## src/rtl/johnson_monitor.sv

```systemverilog
// -----------------------------------------------------------------------------
// johnson_monitor
//
// Downstream checker for a WIDTH-bit Johnson (twisted-ring) counter. Each
// enabled clock edge samples the counter word, decodes it into a one-hot and
// a binary phase, and checks it twice:
//   - code check : the word must be one of the 2*WIDTH legal Johnson states;
//   - step check : when the previous enabled sample was legal, the word must
//                  equal the previous word shifted right with the inverted
//                  LSB fed into the MSB.
// A small lock state machine declares the counter trustworthy after
// LOCK_CYCLES consecutive good checked steps. Any error drops lock at once.
// A sticky flag and a saturating counter record errors until clr_err.
//
// Ports
//   clk          in   rising-edge clock
//   rst          in   asynchronous active-low reset
//   en           in   sample enable; q_in is only looked at when en=1
//   q_in         in   [WIDTH]         Johnson counter word
//   clr_err      in   synchronous clear of err_sticky / err_count
//   phase_onehot out  [2*WIDTH]       registered one-hot decoded phase
//   phase_idx    out  [clog2(2*WIDTH)] registered binary phase index
//   phase_valid  out  last enabled sample was a legal code
//   wrap_pulse   out  one-cycle pulse on a checked legal step last->0
//   locked       out  lock state machine is in LOCKED
//   err_pulse    out  one-cycle pulse on any detected error
//   err_sticky   out  set on error, held until clr_err
//   err_count    out  [ERR_CNT_W]     saturating error count
// -----------------------------------------------------------------------------
module johnson_monitor #(
    parameter int WIDTH       = 4,
    parameter int LOCK_CYCLES = 8,
    parameter int ERR_CNT_W   = 8
) (
    input  logic                          clk,
    input  logic                          rst,
    input  logic                          en,
    input  logic [WIDTH-1:0]              q_in,
    input  logic                          clr_err,
    output logic [2*WIDTH-1:0]            phase_onehot,
    output logic [$clog2(2*WIDTH)-1:0]    phase_idx,
    output logic                          phase_valid,
    output logic                          wrap_pulse,
    output logic                          locked,
    output logic                          err_pulse,
    output logic                          err_sticky,
    output logic [ERR_CNT_W-1:0]          err_count
);

    localparam int NPH   = 2 * WIDTH;
    localparam int IDX_W = $clog2(NPH);
    // LOCK_CYCLES is limited to 1..255, so an 8-bit run counter always fits.
    localparam int RUN_W = 8;

    typedef enum logic {
        SEARCH = 1'b0,
        LOCKED = 1'b1
    } lock_state_e;

    // -------------------------------------------------------------------------
    // Johnson code for phase index k.
    //   k in 0..WIDTH      : k ones packed at the MSB end
    //   k in WIDTH+1..NPH-1: (NPH-k) ones packed at the LSB end
    // -------------------------------------------------------------------------
    function automatic logic [WIDTH-1:0] johnson_code(input int k);
        logic [WIDTH-1:0] c;
        c = '0;
        for (int b = 0; b < WIDTH; b++) begin
            if (k <= WIDTH) begin
                c[b] = (b >= WIDTH - k);
            end else begin
                c[b] = (b < NPH - k);
            end
        end
        return c;
    endfunction

    // -------------------------------------------------------------------------
    // State
    // -------------------------------------------------------------------------
    logic [WIDTH-1:0]     prev_q;
    logic                 prev_ok;
    logic [RUN_W-1:0]     run_q;
    logic [RUN_W-1:0]     run_d;
    lock_state_e          state_q;
    lock_state_e          state_d;

    // -------------------------------------------------------------------------
    // Decode of the current sample
    // -------------------------------------------------------------------------
    logic                 dec_legal;
    logic [IDX_W-1:0]     dec_idx;
    logic [NPH-1:0]       dec_onehot;

    // NOTE: every signal driven here gets a default before the loop; a path
    // that leaves one unassigned would infer a latch.
    always_comb begin
        dec_legal  = 1'b0;
        dec_idx    = '0;
        dec_onehot = '0;
        for (int k = 0; k < NPH; k++) begin
            if (q_in == johnson_code(k)) begin
                dec_legal     = 1'b1;
                dec_idx       = IDX_W'(k);
                dec_onehot[k] = 1'b1;
            end
        end
    end

    // -------------------------------------------------------------------------
    // Step check against the previous legal sample
    // -------------------------------------------------------------------------
    logic [WIDTH-1:0]     exp_q;
    logic                 checked;
    logic                 step_err;
    logic                 err;
    logic                 good_step;
    logic                 wrap;

    // The Johnson sequence never maps a state onto itself, so a stall
    // (repeated word) is caught by the same mismatch compare.
    assign exp_q     = {~prev_q[0], prev_q[WIDTH-1:1]};
    assign checked   = en && prev_ok;
    assign step_err  = checked && (q_in != exp_q);
    assign err       = en && (!dec_legal || step_err);
    assign good_step = checked && dec_legal && !step_err;
    // A correct step landing on index 0 can only have come from the last
    // index, so this is exactly the wrap-around step.
    assign wrap      = good_step && (dec_idx == '0);

    // -------------------------------------------------------------------------
    // Lock state machine: next state
    // -------------------------------------------------------------------------
    always_comb begin
        state_d = state_q;
        run_d   = run_q;
        case (state_q)
            SEARCH: begin
                if (err) begin
                    run_d = '0;
                end else if (good_step) begin
                    if (run_q >= RUN_W'(LOCK_CYCLES - 1)) begin
                        state_d = LOCKED;
                        run_d   = RUN_W'(LOCK_CYCLES);
                    end else begin
                        run_d = run_q + RUN_W'(1);
                    end
                end
            end
            LOCKED: begin
                if (err) begin
                    state_d = SEARCH;
                    run_d   = '0;
                end
            end
            default: begin
                state_d = SEARCH;
                run_d   = '0;
            end
        endcase
    end

    // -------------------------------------------------------------------------
    // Error bookkeeping: an error on the same edge as clr_err wins, leaving
    // the flag set and the count at one.
    // -------------------------------------------------------------------------
    logic                 sticky_d;
    logic [ERR_CNT_W-1:0] count_d;

    always_comb begin
        sticky_d = err_sticky;
        count_d  = err_count;
        if (err) begin
            sticky_d = 1'b1;
            if (clr_err) begin
                count_d = ERR_CNT_W'(1);
            end else if (err_count != '1) begin
                count_d = err_count + ERR_CNT_W'(1);
            end
        end else if (clr_err) begin
            sticky_d = 1'b0;
            count_d  = '0;
        end
    end

    // -------------------------------------------------------------------------
    // Registers
    // -------------------------------------------------------------------------
    // NOTE: state is updated with non-blocking assignments so every register
    // samples the pre-edge values, independent of statement order.
    always_ff @(posedge clk or negedge rst) begin
        if (!rst) begin
            phase_onehot <= '0;
            phase_idx    <= '0;
            phase_valid  <= 1'b0;
            wrap_pulse   <= 1'b0;
            err_pulse    <= 1'b0;
            err_sticky   <= 1'b0;
            err_count    <= '0;
            prev_q       <= '0;
            prev_ok      <= 1'b0;
            run_q        <= '0;
            state_q      <= SEARCH;
        end else begin
            // Pulses are already qualified by en inside wrap/err.
            wrap_pulse <= wrap;
            err_pulse  <= err;
            err_sticky <= sticky_d;
            err_count  <= count_d;
            run_q      <= run_d;
            state_q    <= state_d;
            if (en) begin
                phase_onehot <= dec_onehot;
                phase_valid  <= dec_legal;
                if (dec_legal) begin
                    phase_idx <= dec_idx;
                end
                prev_q  <= q_in;
                prev_ok <= dec_legal;
            end else begin
                // A gap breaks the step chain: the next sample is only
                // code-checked, prev_q is kept for visibility.
                prev_ok <= 1'b0;
            end
        end
    end

    assign locked = (state_q == LOCKED);

endmodule

```

## config.mk

```make
export PLATFORM = asap7
export DESIGN_NAME = johnson_monitor
export DESIGN_NICKNAME = d
export VERILOG_FILES = /design/src/rtl/johnson_monitor.sv
export SDC_FILE = /design/constraint.sdc
export NUM_CORES = 1
export LEC_CHECK = 0
export BUFFER_PORTS_ARGS = -buffer_cell BUFx3_ASAP7_75t_R
export CAP_MARGIN = 10
export CORE_MARGIN = 1.2
export CORE_UTILIZATION = 55
export CORNER = BC
export CTS_CLUSTER_DIAMETER = 25
export DETAILED_ROUTE_END_ITERATION = 16
export PLACE_DENSITY_LB_ADDON = 0.05
export SLEW_MARGIN = 10
export SYNTH_ARGS = -nofsm -noshare
export SYNTH_HDL_FRONTEND = slang
export SYNTH_SLANG_ARGS = --single-unit
export TNS_END_PERCENT = 50
```

## constraint.sdc

```tcl
# times in ps, capacitances in fF
create_clock -name clk -period 370 [get_ports clk]
set_clock_uncertainty 15 [all_clocks]
set_input_delay 55.5 -clock clk [delete_from_list [all_inputs] [get_ports clk]]
set_output_delay 55.5 -clock clk [all_outputs]
set_load 2 [all_outputs]
```

==> results of run 1 <==
cell type report:
class,count,area share [%]
clock buffer,8,2.78
inverter,37,5.16
multi-input combinational,112,36.3
sequential,33,38.5
tap,50,4.48
tie,33,4.44
timing repair buffer,31,8.34
synthesized netlist by cell type, drive strengths merged, types with 3 or more instances:
library cell,instances
AO21,17
AO32,4
AND3,9
NOR2,7
AND4,6
INV,37
DFFASRHQN,33
AND2,4
NAND2,11
OR3,8
OA211,6
OA21,4
OAI21,6
BUF,11
OR2,5
AOI21,8
AND5,3
XNOR2,3
worst max path at each step:
stage,start,endpoint,depth (start not counted)
after global routing,err_count[3],err_count[2],5
after detailed placement,q_in[2],err_count[4],8
after global placement,q_in[2],err_count[4],8
after floorplan,q_in[3],run_q[3],6
final,err_count[3],err_count[2],5
after CTS,err_count[3],err_count[2],5
sequential cells by signal, indices dropped and copies added, names as in the netlist, 3 cells and up:
name          count
err_count         8
phase_onehot      8
phase_idx         3
run_q             4
prev_q            4
cells by family after synthesis:
logic type / count (synthesis) / synth area share, %
AOI/OAI and AO/OA: 50 / 20.9
DFF: 33 / 45.8
and+or+nand+nor: 58 / 19.9
xor gates and xnor gates: 4 / 2.51
buffers and inverters: 48 / 10.7
other: 1 / 0.160
where the power goes:
group	internal [mW]	switching [mW]
combinational	0.0294	0.0395
sequential	0.102	0.00764
clock	0.0579	0.0457
total	0.189	0.0928
metrics by stage:
stage / hold slack (ps) / worst slack (ps)
floorplan: 21.9 / 144
global placement: 23.2 / 121
detailed placement: 23.8 / 118
CTS: 8.99 / 147
global route: 8.56 / 140
finish: 8.28 / 146
routing by layer:
metal,track usage (%),up-vias,part of all wire [%]
M7,0,-,0
M6,0,0,0
M5,1.91,0,3.1
M4,2.44,22,7.9
M3,14.1,97,51
M2,15.1,1045,37
M1,-,734,-
critical path, stage by stage, from the launching register on:
cell and delay, ps:
DFFASRHQNx1 54, OR5x1 49, OR4x1 40, AND3x1 23
NAND2x1 9, AND3x1 18
==> impl_metrics.ini, run 1 <==
[finish]
layout_common_cells = 35 x INVx1, 33 x DFFASRHQNx1, 33 x TIEHIx1
n_fill_cell = 267
antenna_cells = 0
finalNetCount = 261
multi_input_area_um2 = 11.8
stdcell_area_um2 = 32.5
mostFrequentLayoutCell = INVx1
postLayoutCoreUtil_pct = 69.1
final_cells = 304
drive_above_1_share_pct = 26.0
seqCellArea_um2 = 12.5
area_growth_pct = 19.1

[drt]
post-route-drc-count = 0
num_vias = 1898
drtPass1Iterations = 4
vias_per_cell = 6.24
wl_per_cell_um = 1.58
antenna_left = 0
routed_wl_um = 479
wl_m4_um = 38
dr_wl_m3_um = 246
first_iter_violations = 50
wl_m2_um = 179

[setup_path]
crit_fanout = 5
start_kind = register
reg2reg_slack_ps = 146
crit_type = reg2reg
critPathArrivalTime_ps = 234
r2r_cells = 5
r2r-end = err_count[2]
regToRegStartpoint = err_count[3]
endpoint_kind = register
cp.required_ps = 380

[cts]
hold_buffers = 0
postCtsResizedCells = 0
cts_max_level = 2
clk_latency_ps = 38
postCtsSetupRepairBufs = 0
cts_sinks = 33
cts_tree = done
clock-root-buffer = BUFx2
cts_buffer_depth = 2
cts_buffers = 5
path_clk_slew_ps = 24

[sta]
slew_viol_final = 0
setup_violations = 0
worstMarginPinSlew_ps = 75.5
min_period_over_period_pct = 60.6
rsz0062_at_grt = no
min_period_ps = 224
final-hold-violation-count = 0
slew_headroom_pct = 76.4
setup_tns_ps = 0
fmax_mhz = 4460

[run_status]
status = completed

[floorplan]
dieArea_um2 = 89.2
core_um2 = 47.0
die-height_um = 9.44
start_util_pct = 58.0
row_count = 25
io_pins = 32
die_w_um = 9.44

[pwr]
power.total_uw = 282
power_density_mw_per_mm2 = 8670
max-vdd-ir-drop_mv = 2.57
leakagePower_nw = 15.6

[logic_synthesis]
syn_inst = 194
synth_top_area_share_pct = 45.8
yosysUniqueCellTypes = 35
seq_area_frac_synth_pct = 45.8
synth_largest_area_cell = DFFASRHQNx1
ys_warn_count = 1
ys_ff_latch = 33
synth.avg_cell_area_um2 = 0.141
synth_area_um2 = 27.3
synthArstFlopShare_pct = 100
ys.flop_type = DFFASRHQNx1
synthTopCellsByArea = DFFASRHQNx1 46%, INVx1 5.6%, AO21x1 5.1%, NAND2x1 3.5%, AOI21x1 3.4%

[placed_design]
dp_cells = 296
hpwl_um = 356
io_buffers = 31
placed_cell_area_um2 = 31.6
place_congestion = 0.560

[grt]
gr-total-overflow = 0
grt_pass1_vias = 1770
grt_max_degree = 34
grt_use_total_pct = 6.89
grt_pass1_wl_um = 796

[flow_run]
max_cap_viol_count = 0

[hold_path]
hp-class = in2async
(Power assumes the default switching activity.)
==> run 2: changes to the inputs <==
--- a/config.mk
+++ b/config.mk
@@ -8,7 +8,7 @@
 export BUFFER_PORTS_ARGS = -buffer_cell BUFx3_ASAP7_75t_R
 export CAP_MARGIN = 10
 export CORE_MARGIN = 1.2
-export CORE_UTILIZATION = 55
+export CORE_UTILIZATION = 51
 export CORNER = BC
 export CTS_CLUSTER_DIAMETER = 25
 export DETAILED_ROUTE_END_ITERATION = 16
==> constraint.sdc (replaced) <==
# times in ps, capacitances in fF
create_clock -name clk -period 190 [get_ports clk]
set_clock_uncertainty 15 [all_clocks]
set_input_delay 28.5 -clock clk [delete_from_list [all_inputs] [get_ports clk]]
set_output_delay 28.5 -clock clk [all_outputs]
set_load 2 [all_outputs]
==> run 2 against run 1 <==
Against the previous run:
- core utilization grew 1.8 points
- combinational power grew to 2.5 times the previous value
- the run now ends with negative setup slack unresolved
- total power grew 92%
- via count grew 9.2%
- wire length grew 7.9%
- largest power group unchanged
- non-clock buffer count grew 39
- clock power grew 50%
- global-route usage grew 0.18 points
==> impl_metrics.ini, run 2 (synthesis gave the netlist of run 1 again) <==
[setup_path]
slowest_delay_ps = 50
cp_cell_sequence = XOR2x1 -> OR4x1 -> AOI21x1 -> INVx4 -> BUFx3 -> AOI21x1 -> OA21x2
crit_fanout = 6
critPathArrivalTime_ps = 217
cp_slowest_cell = DFFASRHQNx1
cp.required_ps = 200
crit_top_cell = AOI21x1
start_kind = register
critPathBufInv = 2
crit_type = reg2reg
endpoint_kind = register
crit_family = flip-flops

[sta]
setup_violations = 14
slew_headroom_pct = 64.5
final-hold-violation-count = 0
rsz0062_at_grt = yes
fmax_mhz = 4810
setup_tns_ps = -166
worstMarginPinSlew_ps = 114
min_period_over_period_pct = 109
holdWs_ps = 2.50
setup_slack_ps = -17.8
slew_viol_final = 0
min_period_ps = 208

[drt]
wl_per_cell_um = 1.49
post-route-drc-count = 0
antenna_left = 0
num_vias = 2072
first_iter_violations = 54
vias_per_cell = 5.99
routed_wl_um = 517
drtPass1Iterations = 3

[pwr]
power_density_mw_per_mm2 = 15000
leakagePower_nw = 18.7
power.total_uw = 540
max-vdd-ir-drop_mv = 3.82

[cts]
clock-root-buffer = BUFx2
cts_buffer_depth = 2
cts_max_level = 2
cts_sinks = 33
cts_buffers = 5
path_clk_slew_ps = 23
clk_latency_ps = 37
cts_tree = done

[grt]
grt_pass1_vias = 1994
gr-total-overflow = 0
grt_pass1_wl_um = 896
grt_max_degree = 34
grt_use_total_pct = 7.07

[finish]
postLayoutCoreUtil_pct = 70.9
drive_above_1_share_pct = 37.1
final_cells = 346
mostFrequentLayoutCell = BUFx3
area_growth_pct = 32.0
layout_common_cells = 65 x BUFx3, 35 x INVx1, 33 x DFFASRHQNx1, 33 x TIEHIx1, 16 x AO21x1
finalNetCount = 301
antenna_cells = 0
stdcell_area_um2 = 36.0
reg_top3 = err_count x8, phase_onehot x8

[placed_design]
io_buffers = 31
hpwl_um = 397
place_congestion = 0.551
pre_cts_slack_ps = -14.0
dp_cells = 332
placed_cell_area_um2 = 34.8

[floorplan]
die_w_um = 9.72
die-height_um = 9.72
core_um2 = 50.8
row_count = 26
start_util_pct = 53.7
dieArea_um2 = 94.4
io_pins = 32

[hold_path]
hp-class = in2reg

[run_status]
violations = negative setup slack
status = finished with violations

[flow_run]
max_cap_viol_count = 0
run 2: report_power, final:
part,switching (mW),internal [mW]
Combinational,0.0875,0.0850
Clock,0.0877,0.0685
Sequential,0.0132,0.198
Total,0.188,0.352
run 2: cell type report:
cell class / count / area [um2]
Fill cell: 294 / 14.8
Sequential cell: 33 / 12.5
Multi-Input combinational cell: 112 / 11.9
Timing Repair Buffer: 70 / 6.20
Inverter: 37 / 1.68
Tap cell: 52 / 1.52
Tie cell: 33 / 1.44
Clock buffer: 7 / 0.612
Clock inverter: 1 / 0.0729
Timing Repair inverter: 1 / 0.0583
run 2: worst reg2reg max path, stage by stage, from the launching register on:
cell and delay, ps:
DFFASRHQNx1 50, XOR2x1 22, OR4x1 32, AOI21x1 21
INVx4 14, BUFx3 17, AOI21x1 8, OA21x2 15
run 2: per-layer routing:
| metal | wire [um] | GRT usage, % | up-vias |
|---|---|---|---|
| M7 | 0 | 0 | - |
| M6 | 0 | 0 | 0 |
| M5 | 15 | 1.91 | 0 |
| M4 | 39 | 2.18 | 21 |
| M3 | 256 | 14.0 | 96 |
| M2 | 205 | 16.2 | 1142 |
| M1 | - | - | 813 |
run 2: worst paths after layout:
check	depth (start not counted)	to	from	slack [ps]
worst max-delay path	7	err_count[3]	prev_q[0]	-18
worst min-delay path	3	err_count[0]	clr_err	2
worst max register to register	7	err_count[3]	prev_q[0]	-18
worst min register to register	1	phase_onehot[7]	phase_onehot[7]	23
max in group asynchronous	3	phase_onehot[7]	rst	121
min in group asynchronous	3	err_count[0]	rst	11
run 2: repair_timing:
item,in CTS,in global routing
setup buffers,2,0
endpoints found under the hold margin,34,0
resized for setup,3,0
setup endpoints to repair,12,15
hold buffers,3,0
pin swaps,11,3
gates cloned,1,0
==> run 3: changes to the inputs <==
--- a/config.mk
+++ b/config.mk
@@ -5,10 +5,11 @@
 export SDC_FILE = /design/constraint.sdc
 export NUM_CORES = 1
 export LEC_CHECK = 0
+export ABC_AREA = 1
 export BUFFER_PORTS_ARGS = -buffer_cell BUFx3_ASAP7_75t_R
 export CAP_MARGIN = 10
 export CORE_MARGIN = 1.2
-export CORE_UTILIZATION = 51
+export CORE_UTILIZATION = 52
 export CORNER = BC
 export CTS_CLUSTER_DIAMETER = 25
 export DETAILED_ROUTE_END_ITERATION = 16
==> constraint.sdc (replaced) <==
# times in ps, capacitances in fF
create_clock -name clk -period 190 [get_ports clk]
set_clock_uncertainty 15 [all_clocks]
set_input_delay 19 -clock clk [delete_from_list [all_inputs] [get_ports clk]]
set_output_delay 19 -clock clk [all_outputs]
set_load 2 [all_outputs]
==> run 3 against run 2 <==
Against the previous run:
- the flow now finishes without violations
- synthesized cell count increased by 3.1%
- first-iteration DRC count fell by 67%
- area after synthesis rose by 4.8%
- non-clock buffer count fell by 8
- wire length down 5.4%
- cell area increased by 2.7%
- critical path type unchanged
- critical endpoint is now err_count[5]
- largest power group unchanged
==> impl_metrics.ini, run 3 <==
[logic_synthesis]
synth.avg_cell_area_um2 = 0.143
ys.flop_type = DFFASRHQNx1
synthTopCellsByArea = DFFASRHQNx1 44%, NAND2x1 6.1%, INVx1 6.0%, OAI21x1 5.7%, NOR2x1 5.5%
ys_warn_count = 1
yosysMostFrequentCell = INVx1
synth_area_um2 = 28.6
synthArstFlopShare_pct = 100
synth_largest_area_cell = DFFASRHQNx1
syn_inst = 200
synth_common_cells = 39 x INVx1, 33 x DFFASRHQNx1, 20 x NAND2x1, 18 x NOR2x1, 14 x OAI21x1
synth_top_area_share_pct = 43.7
seq_area_frac_synth_pct = 43.7
yosysUniqueCellTypes = 34
ys_ff_latch = 33

[setup_path]
critPathArrivalTime_ps = 196
slowest_delay_ps = 51
cp_slowest_cell = DFFASRHQNx1
endpoint_kind = register
start_kind = register
crit_fanout = 7
cp_cell_sequence = XOR2x1 -> NAND2x1 -> OAI21x1 -> INVx1 -> OAI21x1 -> OAI21x1 -> OAI21x1
cp.required_ps = 199
crit_top_cell = OAI21x1
r2r_cells = 7
crit_type = reg2reg

[finish]
n_fill_cell = 275
finalNetCount = 301
postLayoutCoreUtil_pct = 71.7
layout_common_cells = 49 x BUFx3, 39 x INVx1, 33 x DFFASRHQNx1, 33 x TIEHIx1, 18 x NAND2x1
reg_top3 = err_count x8, phase_onehot x8
area_growth_pct = 29.3
antenna_cells = 0
mostFrequentLayoutCell = BUFx3
multi_input_area_um2 = 13.0
seqCellArea_um2 = 12.5
stdcell_area_um2 = 37.0
drive_above_1_share_pct = 33.7

[drt]
routed_wl_um = 489
drtPass1Iterations = 2
post-route-drc-count = 0
num_vias = 1872
antenna_left = 0
first_iter_violations = 18
wl_per_cell_um = 1.41
vias_per_cell = 5.41

[sta]
slew_headroom_pct = 66.4
final-hold-violation-count = 0
min_period_ps = 187
setup_violations = 0
setup_slack_ps = 2.98
worstMarginPinSlew_ps = 108
holdWs_ps = 2.98
min_period_over_period_pct = 98.4
fmax_mhz = 5350
rsz0062_at_grt = yes
slew_viol_final = 0

[cts]
clk_latency_ps = 37
cts_sinks = 33
cts_buffer_depth = 2
path_clk_slew_ps = 23
cts_max_level = 2
clock-root-buffer = BUFx2
cts_tree = done
cts_buffers = 5
postCtsSetupRepairBufs = 0

[placed_design]
hpwl_um = 388
placed_cell_area_um2 = 35.2
pre_cts_slack_ps = 0.752
place_congestion = 0.560
io_buffers = 31

[floorplan]
die_w_um = 9.82
dieArea_um2 = 96.4
start_util_pct = 55.5
io_pins = 32
core_um2 = 51.6
die-height_um = 9.82
row_count = 26

[run_status]
status = completed

[hold_path]
hp-class = in2async

[grt]
grt_max_degree = 34
grt_use_total_pct = 6.68
gr-total-overflow = 0
grt_pass1_vias = 1817
grt_pass1_wl_um = 845

[pwr]
power.total_uw = 568
leakagePower_nw = 19.2
max-vdd-ir-drop_mv = 3.38
power_density_mw_per_mm2 = 15400

[flow_run]
max_cap_viol_count = 0
[run 3: cell families (layout without fill, tap and decap cells)]
logic type,Yosys count,after routing,synth area share (%)
AO/OA/AOI/OAI,43,43,16.5
XOR/XNOR,9,9,5.25
buffers and inverters,53,115,11.2
flip-flops,33,33,43.7
other,1,33,0.153
AND/OR/NAND/NOR,61,61,23.2
[run 3: critical path: cells and delay by family, from the launching register on]
family	cells	cell delay [ps]
AO/OA/AOI/OAI	4	69
flip-flops	1	51
XOR/XNOR	1	19
buffers and inverters	1	9
AND/OR/NAND/NOR	1	9
[run 3: final cells by class]
cell class	count	share of cell area (%)
repair buffers	62	14.7
flip-flops and latches	33	33.8
inverters	45	5.72
multi-input cells	113	35.3
tie cells	33	3.90
well taps	52	4.10
clock buffers	8	2.44
[run 3: per-stage QoR]
step           std cells  TNS, ps
6_report             346        0
3_5_place_dp         328        0
3_3_place_gp         328        0
2_1_floorplan        232        0
4_1_cts              345        0
5_1_grt              346    -22.3
[run 3: per-layer routing]
metal	track usage, %	routed length [um]
M7	0	0
M5	2.06	16
M4	2.44	35
M2	14.6	190
M6	0	0
M3	13.4	247
[run 3: power by group]
part / switching (mW) / internal (mW) / total (mW)
sequential: 0.0133 / 0.193 / 0.207
clock: 0.0882 / 0.113 / 0.201
combinational: 0.0907 / 0.0700 / 0.161
total: 0.192 / 0.376 / 0.568
[run 3: worst paths after layout]
check,start,to,slack (ps)
setup / recovery,prev_q[1],err_count[5],3
setup reg to reg,prev_q[1],err_count[5],3
min in group clk,clr_err,err_sticky,3
hold / removal,rst,run_q[3],3
hold reg to reg,phase_idx[0],phase_idx[0],23
max in group asynchronous,rst,phase_valid,131
[run 3: what timing repair did]
item                                   CTS  global route
endpoints found under the hold margin   44             1
cloned                                   0             0
pin swaps                                2             4
hold buffers                             9             1
resized for setup                        0             3
setup endpoints to repair                1            11
